## src/rtl/decode_stage.sv

```systemverilog
// Multi-lane decode stage: decodes one instruction bundle per cycle and buffers
// the decoded bundles in a small FIFO between fetch and rename/dispatch.
module decode_stage #(
    parameter int DECODE_WIDTH = 2,
    parameter int BUF_DEPTH    = 2
) (
    input  logic                        clk,
    input  logic                        reset,
    input  logic                        flush,
    input  logic                        in_valid,
    output logic                        in_ready,
    input  logic [DECODE_WIDTH-1:0]     in_lane_valid,
    input  logic [32*DECODE_WIDTH-1:0]  in_inst,
    input  logic [32*DECODE_WIDTH-1:0]  in_pc,
    output logic                        out_valid,
    input  logic                        out_ready,
    output logic [DECODE_WIDTH-1:0]     out_lane_valid,
    output logic [32*DECODE_WIDTH-1:0]  out_pc,
    output logic [5*DECODE_WIDTH-1:0]   out_rs1,
    output logic [5*DECODE_WIDTH-1:0]   out_rs2,
    output logic [5*DECODE_WIDTH-1:0]   out_rd,
    output logic [32*DECODE_WIDTH-1:0]  out_imm,
    output logic [3*DECODE_WIDTH-1:0]   out_alu_op,
    output logic [DECODE_WIDTH-1:0]     out_alu_src,
    output logic [DECODE_WIDTH-1:0]     out_branch,
    output logic [DECODE_WIDTH-1:0]     out_jump,
    output logic [DECODE_WIDTH-1:0]     out_mem_read,
    output logic [DECODE_WIDTH-1:0]     out_mem_write,
    output logic [DECODE_WIDTH-1:0]     out_reg_write,
    output logic [DECODE_WIDTH-1:0]     out_mem_to_reg,
    output logic [DECODE_WIDTH-1:0]     out_illegal
);

    // Lane record, LSB first: illegal, mem_to_reg, reg_write, mem_write,
    // mem_read, jump, branch, alu_src, alu_op[3], imm[32], rd, rs2, rs1, pc, valid.
    localparam int LW = 91;
    localparam int BW = LW * DECODE_WIDTH;
    localparam int PW = $clog2(BUF_DEPTH);
    localparam int CW = $clog2(BUF_DEPTH + 1);
    localparam logic [CW-1:0] DEPTH_C = CW'(BUF_DEPTH);

    localparam logic [6:0] OPC_LUI    = 7'b0110111;
    localparam logic [6:0] OPC_OPIMM  = 7'b0010011;
    localparam logic [6:0] OPC_OP     = 7'b0110011;
    localparam logic [6:0] OPC_LOAD   = 7'b0000011;
    localparam logic [6:0] OPC_STORE  = 7'b0100011;
    localparam logic [6:0] OPC_BRANCH = 7'b1100011;
    localparam logic [6:0] OPC_JALR   = 7'b1100111;

    function automatic logic [LW-1:0] decode_lane(input logic v, input logic [31:0] inst,
                                                  input logic [31:0] pc);
        logic [6:0]  opc;
        logic [2:0]  f3;
        logic [6:0]  f7;
        logic        legal;
        logic [2:0]  alu_op;
        logic [31:0] imm;
        logic        src, br, jmp, mr, mw, rw, mtr, ill;
        opc    = inst[6:0];
        f3     = inst[14:12];
        f7     = inst[31:25];
        legal  = 1'b0;
        alu_op = 3'b111;
        imm    = '0;
        src = 1'b0; br = 1'b0; jmp = 1'b0; mr = 1'b0;
        mw  = 1'b0; rw = 1'b0; mtr = 1'b0; ill = 1'b0;
        case (opc)
            OPC_LUI: begin
                legal = 1'b1; alu_op = 3'b100; rw = 1'b1;
                imm = {inst[31:12], 12'b0};
            end
            OPC_OPIMM: begin
                legal = f3 inside {3'b000, 3'b110, 3'b011};
                alu_op = 3'b010; src = 1'b1; rw = 1'b1;
                imm = {{20{inst[31]}}, inst[31:20]};
            end
            OPC_OP: begin
                legal = (f3 == 3'b000 && f7 == 7'b0100000) ||
                        (f3 == 3'b101 && f7 == 7'b0100000) ||
                        (f3 == 3'b111 && f7 == 7'b0000000);
                alu_op = 3'b001; rw = 1'b1;
            end
            OPC_LOAD: begin
                legal = f3 inside {3'b010, 3'b100};
                alu_op = 3'b000; src = 1'b1; mr = 1'b1; mtr = 1'b1; rw = 1'b1;
                imm = {{20{inst[31]}}, inst[31:20]};
            end
            OPC_STORE: begin
                legal = f3 inside {3'b010, 3'b001};
                alu_op = 3'b000; src = 1'b1; mw = 1'b1;
                imm = {{20{inst[31]}}, inst[31:25], inst[11:7]};
            end
            OPC_BRANCH: begin
                legal = (f3 == 3'b001);
                alu_op = 3'b011; br = 1'b1;
                imm = {{19{inst[31]}}, inst[31], inst[7], inst[30:25], inst[11:8], 1'b0};
            end
            OPC_JALR: begin
                legal = (f3 == 3'b000);
                alu_op = 3'b101; src = 1'b1; jmp = 1'b1; rw = 1'b1;
                imm = {{20{inst[31]}}, inst[31:20]};
            end
            default: legal = 1'b0;
        endcase
        if (!legal) begin
            alu_op = 3'b111; imm = '0;
            src = 1'b0; br = 1'b0; jmp = 1'b0; mr = 1'b0;
            mw  = 1'b0; rw = 1'b0; mtr = 1'b0; ill = 1'b1;
        end
        // Writes to x0 are architecturally dropped; the load itself still happens.
        if (inst[11:7] == 5'd0) begin
            rw = 1'b0; mtr = 1'b0;
        end
        if (!v) begin
            alu_op = 3'b000; imm = '0;
            src = 1'b0; br = 1'b0; jmp = 1'b0; mr = 1'b0;
            mw  = 1'b0; rw = 1'b0; mtr = 1'b0; ill = 1'b0;
        end
        return {v, pc, inst[19:15], inst[24:20], inst[11:7], imm, alu_op,
                src, br, jmp, mr, mw, rw, mtr, ill};
    endfunction

    logic [BW-1:0]  dec_bundle;
    logic [BW-1:0]  mem_q [BUF_DEPTH];
    logic [PW-1:0]  wr_ptr_q, wr_ptr_d;
    logic [PW-1:0]  rd_ptr_q, rd_ptr_d;
    logic [CW-1:0]  count_q, count_d;
    logic           push, pop;
    logic [BW-1:0]  head;

    for (genvar i = 0; i < DECODE_WIDTH; i++) begin : g_dec
        assign dec_bundle[i*LW +: LW] = decode_lane(in_lane_valid[i], in_inst[32*i +: 32],
                                                    in_pc[32*i +: 32]);
    end

    // Handshake: a transfer happens on an edge where valid and ready are both high.
    // in_ready depends only on the registered count, never on out_ready.
    assign in_ready  = (count_q < DEPTH_C);
    assign out_valid = (count_q != '0);
    assign push      = in_valid & in_ready & ~flush;
    assign pop       = out_valid & out_ready;

    always_comb begin
        wr_ptr_d = wr_ptr_q;
        rd_ptr_d = rd_ptr_q;
        count_d  = count_q;
        if (push) wr_ptr_d = wr_ptr_q + PW'(1);
        if (pop)  rd_ptr_d = rd_ptr_q + PW'(1);
        case ({push, pop})
            2'b10:   count_d = count_q + CW'(1);
            2'b01:   count_d = count_q - CW'(1);
            default: count_d = count_q;
        endcase
    end

    always_ff @(posedge clk) begin
        if (reset) begin
            wr_ptr_q <= '0;
            rd_ptr_q <= '0;
            count_q  <= '0;
            for (int k = 0; k < BUF_DEPTH; k++) mem_q[k] <= '0;
        end else if (flush) begin
            wr_ptr_q <= '0;
            rd_ptr_q <= '0;
            count_q  <= '0;
        end else begin
            wr_ptr_q <= wr_ptr_d;
            rd_ptr_q <= rd_ptr_d;
            count_q  <= count_d;
            if (push) mem_q[wr_ptr_q] <= dec_bundle;
        end
    end

    assign head = mem_q[rd_ptr_q];

    for (genvar i = 0; i < DECODE_WIDTH; i++) begin : g_out
        assign out_illegal[i]        = head[i*LW + 0];
        assign out_mem_to_reg[i]     = head[i*LW + 1];
        assign out_reg_write[i]      = head[i*LW + 2];
        assign out_mem_write[i]      = head[i*LW + 3];
        assign out_mem_read[i]       = head[i*LW + 4];
        assign out_jump[i]           = head[i*LW + 5];
        assign out_branch[i]         = head[i*LW + 6];
        assign out_alu_src[i]        = head[i*LW + 7];
        assign out_alu_op[3*i +: 3]  = head[i*LW + 8  +: 3];
        assign out_imm[32*i +: 32]   = head[i*LW + 11 +: 32];
        assign out_rd[5*i +: 5]      = head[i*LW + 43 +: 5];
        assign out_rs2[5*i +: 5]     = head[i*LW + 48 +: 5];
        assign out_rs1[5*i +: 5]     = head[i*LW + 53 +: 5];
        assign out_pc[32*i +: 32]    = head[i*LW + 58 +: 32];
        assign out_lane_valid[i]     = head[i*LW + 90];
    end

endmodule
```

## config.mk

```make
export PLATFORM = ihp-sg13g2
export DESIGN_NAME = decode_stage
export DESIGN_NICKNAME = d
export VERILOG_FILES = /design/src/rtl/decode_stage.sv
export SDC_FILE = /design/constraint.sdc
export NUM_CORES = 1
export LEC_CHECK = 0
export BUFFER_PORTS_ARGS = -buffer_cell sg13g2_buf_1
export CAP_MARGIN = 20
export CELL_PAD_IN_SITES_DETAIL_PLACEMENT = 1
export CELL_PAD_IN_SITES_GLOBAL_PLACEMENT = 1
export CORE_MARGIN = 24
export CORE_UTILIZATION = 49
export CTS_CLUSTER_SIZE = 5
export DETAILED_ROUTE_END_ITERATION = 10
export PLACE_DENSITY_LB_ADDON = 0.05
export SYNTH_ARGS = -nofsm -noshare
export SYNTH_HDL_FRONTEND = slang
export SYNTH_SLANG_ARGS = --single-unit
```

## constraint.sdc

```tcl
create_clock -name clk -period 3.45 [get_ports clk]
set_clock_uncertainty 0.1 [all_clocks]
set_input_delay 0.345 -clock clk [delete_from_list [all_inputs] [get_ports clk]]
set_output_delay 0.345 -clock clk [all_outputs]
set_load 0.03 [all_outputs]
```

==> metrics, run 1 <==
proportion of layout cells with a drive suffix above 1 under 10%; Netlist Area Pre-Place 0.0313 sq mm; # rows 66; max_slew headroom 77.2%; Worst setup SP type flop; most frequent cells after synthesis 369 x dfrbpq_1, 284 x a22oi_1, 206 x inv_1; clock root buffer master buf_8; count leader, synth dfrbpq_1; Die X-Extent around 300 um; # port buffers around 320; CTS tree built; Starting DRT DRC Count roughly 660; GRT Util Overall 11.2%; Final Instance Area a little over 0.04 sq mm; cts repair resizes 0; Overflow after GRT 0; Wirelength per Cell 31.6 um; Util after Layout 64.6%; DRC 0; arrival time at the worst endpoint 1.92 ns; crit path time final 2.37 ns; Hold Startpoint in_pc[29]; Synth Instances 1658; largest net degree at the start of global routing 17; WP data required 3.00 ns; leading area contributor after synthesis dfrbpq_1; first-pass GRT wire length 117000 um; Setup Total Neg Slack 0 ns; gp weighted congestion 0.557; worst skew pair latency 0.40 ns; placed cell count roughly 2.4k; Seq/Total Area, Yosys 57.8%; count of pins over their slew limit 0; fin crit share 68.7%; Die Area 0.0904 sq mm; Post-DP Area 0.0359 sq mm; Leak Pwr approximately 1400 nW; DR pass1 iterations 5; IO Count 319; synth warn 1; WL final 78500 um; Core Area 0.0630 sq mm; WS Path Type reg2out; vias in the first global route between 15k and 20k; Die Y between 300 and 400 um; clk sinks 369; Synth Area per Inst 18.9 sq um; Hold Path Sink mem_q[0][87]; Vias approximately 14k; Antenna diodes 0; Final Hold Fails 0; Reg2Reg Depth 7; ranking of synthesized cells by area dfrbpq_1 58%, mux2_1 11%, a22oi_1 9.9%; Worst Hold Depth 3; area grow syn2layout 30.2%; Post-CTS Setup Bufs 0; Antenna Nets Post-Route 0; outcome complete, but fails checks; CTS Buf Count 91; crit path capture type output port; clk buf depth 3; RSZ-0062 raised after global routing false; Worst-Margin Slew 0.572 ns; Starting Density 49.6%; H-Tree Depth 4; ys flop type dfrbpq_1; Final Setup Violations 0; Netlist cell types 36; tapcell count 0; Max Fclk 422 MHz; initial antenna violation count 0; worst min path class in2reg; Post-CTS Hold Buffers 27; CP Max Fanout 8; Post-DP HPWL 60200 um; DR vias/cell 5.77; pwr/cell area 297 mW/mm^2; Finished Layout Cells approximately 2.5k; failing checks max-fanout violations; Reg2Reg Capture Point mem_q[1][80]; number of max-cap violations 0; RR Startpoint wr_ptr_q; max-fanout violation count 1; post-synth top area share roughly 58%; layout net count 2613; synthesized flop and latch total about 370; Peak VDD IR 5150 uV; reg-to-reg setup timing slack roughly 1.5 ns; Clock transition at path regs 0.02 ns
registers in the layout, summed over array words and instances, names as in the netlist, named ones only:
signal    count
count_q       2
mem_q       364
rd_ptr_q      1
wr_ptr_q      1
logic make-up (layout without fill, tap and decap cells):
group,after synthesis,in the layout,synth area share (%)
DFF,369,369,57.8
AOI/OAI and AO/OA,418,418,14.0
muxes,184,184,10.7
buffers and inverters,348,805,8.37
other,1,369,0.0232
and+or+nand+nor,328,328,8.64
xor gates and xnor gates,10,10,0.464
worst max path at each step:
stage	startpoint	to	slack, ns	cells after the start
finish	flop	out_pc[49]	1.08	5
global route	flop	out_pc[49]	0.87	5
CTS	flop	out_pc[48]	1.02	5
detailed placement	in_inst[45]	mem_q[0][117]	1.12	9
global placement	in_inst[36]	mem_q[0][119]	1.17	10
floorplan	in_inst[13]	mem_q[1][36]	1.90	10
metal layers:
| layer | vias to the layer above | GRT usage [%] | part of all wire, % | wire, um |
|---|---|---|---|---|
| Metal5 | - | 0 | 0.0013 | 1 |
| Metal4 | 2 | 0.560 | 3.3 | 2570 |
| Metal3 | 254 | 16.9 | 42 | 33000 |
| Metal2 | 6759 | 28.8 | 55 | 42900 |
| Metal1 | 7306 | - | - | - |
cell usage in the layout (no fill, tap or decap), drive strengths merged, types with 4 or more instances in the layout:
cell type and n:
inv 207, or3 4, nor2 27, nor4 11, and2 17, nand3b 6, nand3 4, a22oi 284
a21oi 13, dlygate4sd3 28, nor3 11, or2 13, a21o 16, mux2 184, nand2b 11, nand4 4
nor2b 17, xnor2 7, dfrbpq 369, o21ai 102, nand2 196, buf 570, tiehi 369
where the power goes:
| part | internal, W | switching (W) |
|---|---|---|
| Clock | 0.00405 | 0.00159 |
| Sequential | 0.00590 | 0.0000269 |
| Combinational | 0.000162 | 0.000345 |
| Total | 0.0101 | 0.00196 |
stage by stage:
step / worst slack, ns / hold slack, ns / total power [W]
CTS: 1.02 / 0.0000783 / 0.0121
detailed placement: 1.12 / 0.176 / 0.00644
finish: 1.08 / 0.0413 / 0.0121
global route: 0.875 / 0.00139 / 0.0124
floorplan: 1.90 / 0.162 / 0.00626
global placement: 1.17 / 0.172 / 0.00643
worst max-delay path: stages, from the launching register on:
cell and delay (ns):
dfrbpq_1 0.30, buf_1 0.28, buf_1 0.27, buf_1 0.29, mux2_1 0.23, buf_1 0.16
area by class of cell:
class                      instances  area (sq um)
inverter                         206          1120
fill                            3952         22300
tie                              369          2680
sequential                       369         18100
clock buffer                      97          4380
clock inverter                     1          5.44
multi-input combinational        940         10600
timing repair buffer             501          3900
No activity file was read; power rests on OpenSTA's default activity.
==> inputs of run 2 (changes only) <==
--- a/config.mk
+++ b/config.mk
@@ -10,7 +10,7 @@
 export CELL_PAD_IN_SITES_DETAIL_PLACEMENT = 1
 export CELL_PAD_IN_SITES_GLOBAL_PLACEMENT = 1
 export CORE_MARGIN = 24
-export CORE_UTILIZATION = 49
+export CORE_UTILIZATION = 46
 export CTS_CLUSTER_SIZE = 5
 export DETAILED_ROUTE_END_ITERATION = 10
 export PLACE_DENSITY_LB_ADDON = 0.05
==> constraint.sdc (replaced) <==
create_clock -name clk -period 2.2 [get_ports clk]
set_clock_uncertainty 0.1 [all_clocks]
set_input_delay 0.22 -clock clk [delete_from_list [all_inputs] [get_ports clk]]
set_output_delay 0.22 -clock clk [all_outputs]
set_load 0.03 [all_outputs]
==> run 2 against run 1 <==
Effect of this change:
- count of clock-buffer cells in the layout is the same
- register-to-register slack worse by 0.96 ns
- largest power group unchanged
- highest routed layer is now Metal4
- critical endpoint is now out_pc[1]
- the run still ends with max-fanout violations unresolved
- worst setup slack worse by 0.81 ns
- via count is 2.7% higher
==> metrics, run 2 (synthesis results as in run 1) <==
Metal3 wire len 34200 um; max-fanout violation count 1; Starting Density 46.7%; Tot Pwr 0.0191 W; Seq pwr share between 40% and 50%; Antenna Nets Post-Route 0; gp weighted congestion 0.552; Final Hold Fails 0; switch share between 10% and 20%; WS Path Type reg2out; Die Area approximately 0.095 sq mm; first-pass GRT wire length 122000 um; Peak VDD IR between 7000 and 8000 uV; DR vias/cell 5.68; outcome complete, but fails checks; Worst-Margin Slew 0.402 ns; arrival time at the worst endpoint between 1.5 and 2 ns; CP Max Fanout 8; # port buffers 318; clock root buffer master buf_8; Max Fclk slightly above 500 MHz; Final Setup Violations 0; Util after Layout 63.2%; WL Metal2 45600 um; crit path capture type output port; Overflow after GRT 0; commonest non-fill, non-tap cell in the layout buf_1; clock power share 46.5%; Final Instance Area 0.0423 sq mm; Metal4 WL about 1900 um; Vias 14.7k; H-Tree Depth 4; Internal Power 0.0159 W; Die X-Extent 309 um; failing checks max-fanout violations; Largest register FFs 364; Post-DP HPWL roughly 61000 um; RR Startpoint count_q[1]; Die Y 309 um; RSZ-0062 raised after global routing false; CTS tree built; Starting DRT DRC Count between 700 and 800; proportion of layout cells with a drive suffix above 1 5.13%; Antenna diodes 0; WP data required 1.88 ns; max_slew headroom 84.0%; DRC 0; reg-to-reg setup timing slack 0.51 ns; commonest non-fill, non-tap cells in the layout 473 x buf_1, 369 x tiehi, 368 x dfrbpq_1, 284 x a22oi_1, 207 x inv_1; count of pins over their slew limit 0; area grow syn2layout 35.3%; combinational power share 4.8%; vias in the first global route 16.1k; layout net count 2721; number of max-cap violations 0; Hold Startpoint in_inst[25]; WL final 81800 um; Post-DP Area 0.0362 sq mm; CTS Buf Count 91; Wirelength per Cell 31.6 um; pwr/cell area 451 mW/mm^2; largest net degree at the start of global routing 17; fin crit share 87.9%; Post-CTS Setup Bufs 0; Most flops, register mem_q; FILL cells 4153; Largest regs mem_q (364), count_q (2); Setup Total Neg Slack 0 ns; DR pass1 iterations 4; tapcell count 0; GRT Util Overall 11.1%; Core Area 0.0670 sq mm; Worst setup SP type flop; initial antenna violation count 0; IO Count 319; worst min path class in2reg; clk sinks 369; Clock transition at path regs 0.02 ns; NetSw between 0.003 and 0.004 W; Leak Pwr about 1600 nW; worst skew pair latency 0.40 ns; crit path time final 1.93 ns; # rows 68; clk buf depth 3
==> run 2: layer usage <==
metal,global-route usage [%],up-vias,part of all wire (%)
Metal1,-,7519,-
Metal4,0.455,0,2.3
Metal3,16.6,220,42
Metal2,28.7,6967,56
Metal5,0,-,0
==> run 2: critical path, cell delays in order (launching register included) <==
cell and delay [ns]:
dfrbpq_2 0.27, buf_8 0.13, buf_1 0.20, buf_2 0.22, mux2_1 0.22, buf_1 0.17
==> run 2: worst paths after layout <==
kind,depth (start not counted),to
max,5,out_pc[1]
min,3,mem_q[0][16]
max reg2reg,7,mem_q[0][167]
min reg2reg,2,mem_q[1][3]
==> run 2: what timing repair did <==
| item | CTS | global route |
|---|---|---|
| endpoints found under the hold margin | 244 | 0 |
| gates resized for setup | 0 | 1 |
| endpoints found under the setup margin | 0 | 3 |
| hold buffers | 107 | 0 |
==> run 2: through the flow <==
| stage | setup WS, ns | hold slack (ns) | cells |
|---|---|---|---|
| 2_1_floorplan | 0.771 | 0.162 | 2026 |
| 3_3_place_gp | 0.344 | 0.172 | 2386 |
| 3_5_place_dp | 0.309 | 0.178 | 2386 |
| 4_1_cts | 0.0573 | 0.00459 | 2591 |
| 5_1_grt | 0.116 | 0.0143 | 2591 |
| 6_report | 0.266 | 0.0200 | 2591 |
==> run 2: area by class of cell <==
| cell class | count | area (sq um) | area share (%) |
|---|---|---|---|
| flip-flops and latches | 369 | 18100 | 42.7 |
| multi-input cells | 940 | 10600 | 25.0 |
| repair buffers | 609 | 5490 | 13.0 |
| clock buffers | 97 | 4380 | 10.3 |
| tie cells | 369 | 2680 | 6.33 |
| inverters | 206 | 1120 | 2.65 |
| clock inverters | 1 | 5.44 | 0.0129 |
==> run 2: power by group through the flow <==
stage	registers [W]	logic (W)	clock network [W]
2_1_floorplan	0.00935	0.000478	0
3_3_place_gp	0.00936	0.000759	0
5_1_grt	0.00930	0.00100	0.00922
4_1_cts	0.00930	0.000894	0.00892
6_report	0.00930	0.000914	0.00888
3_5_place_dp	0.00936	0.000769	0
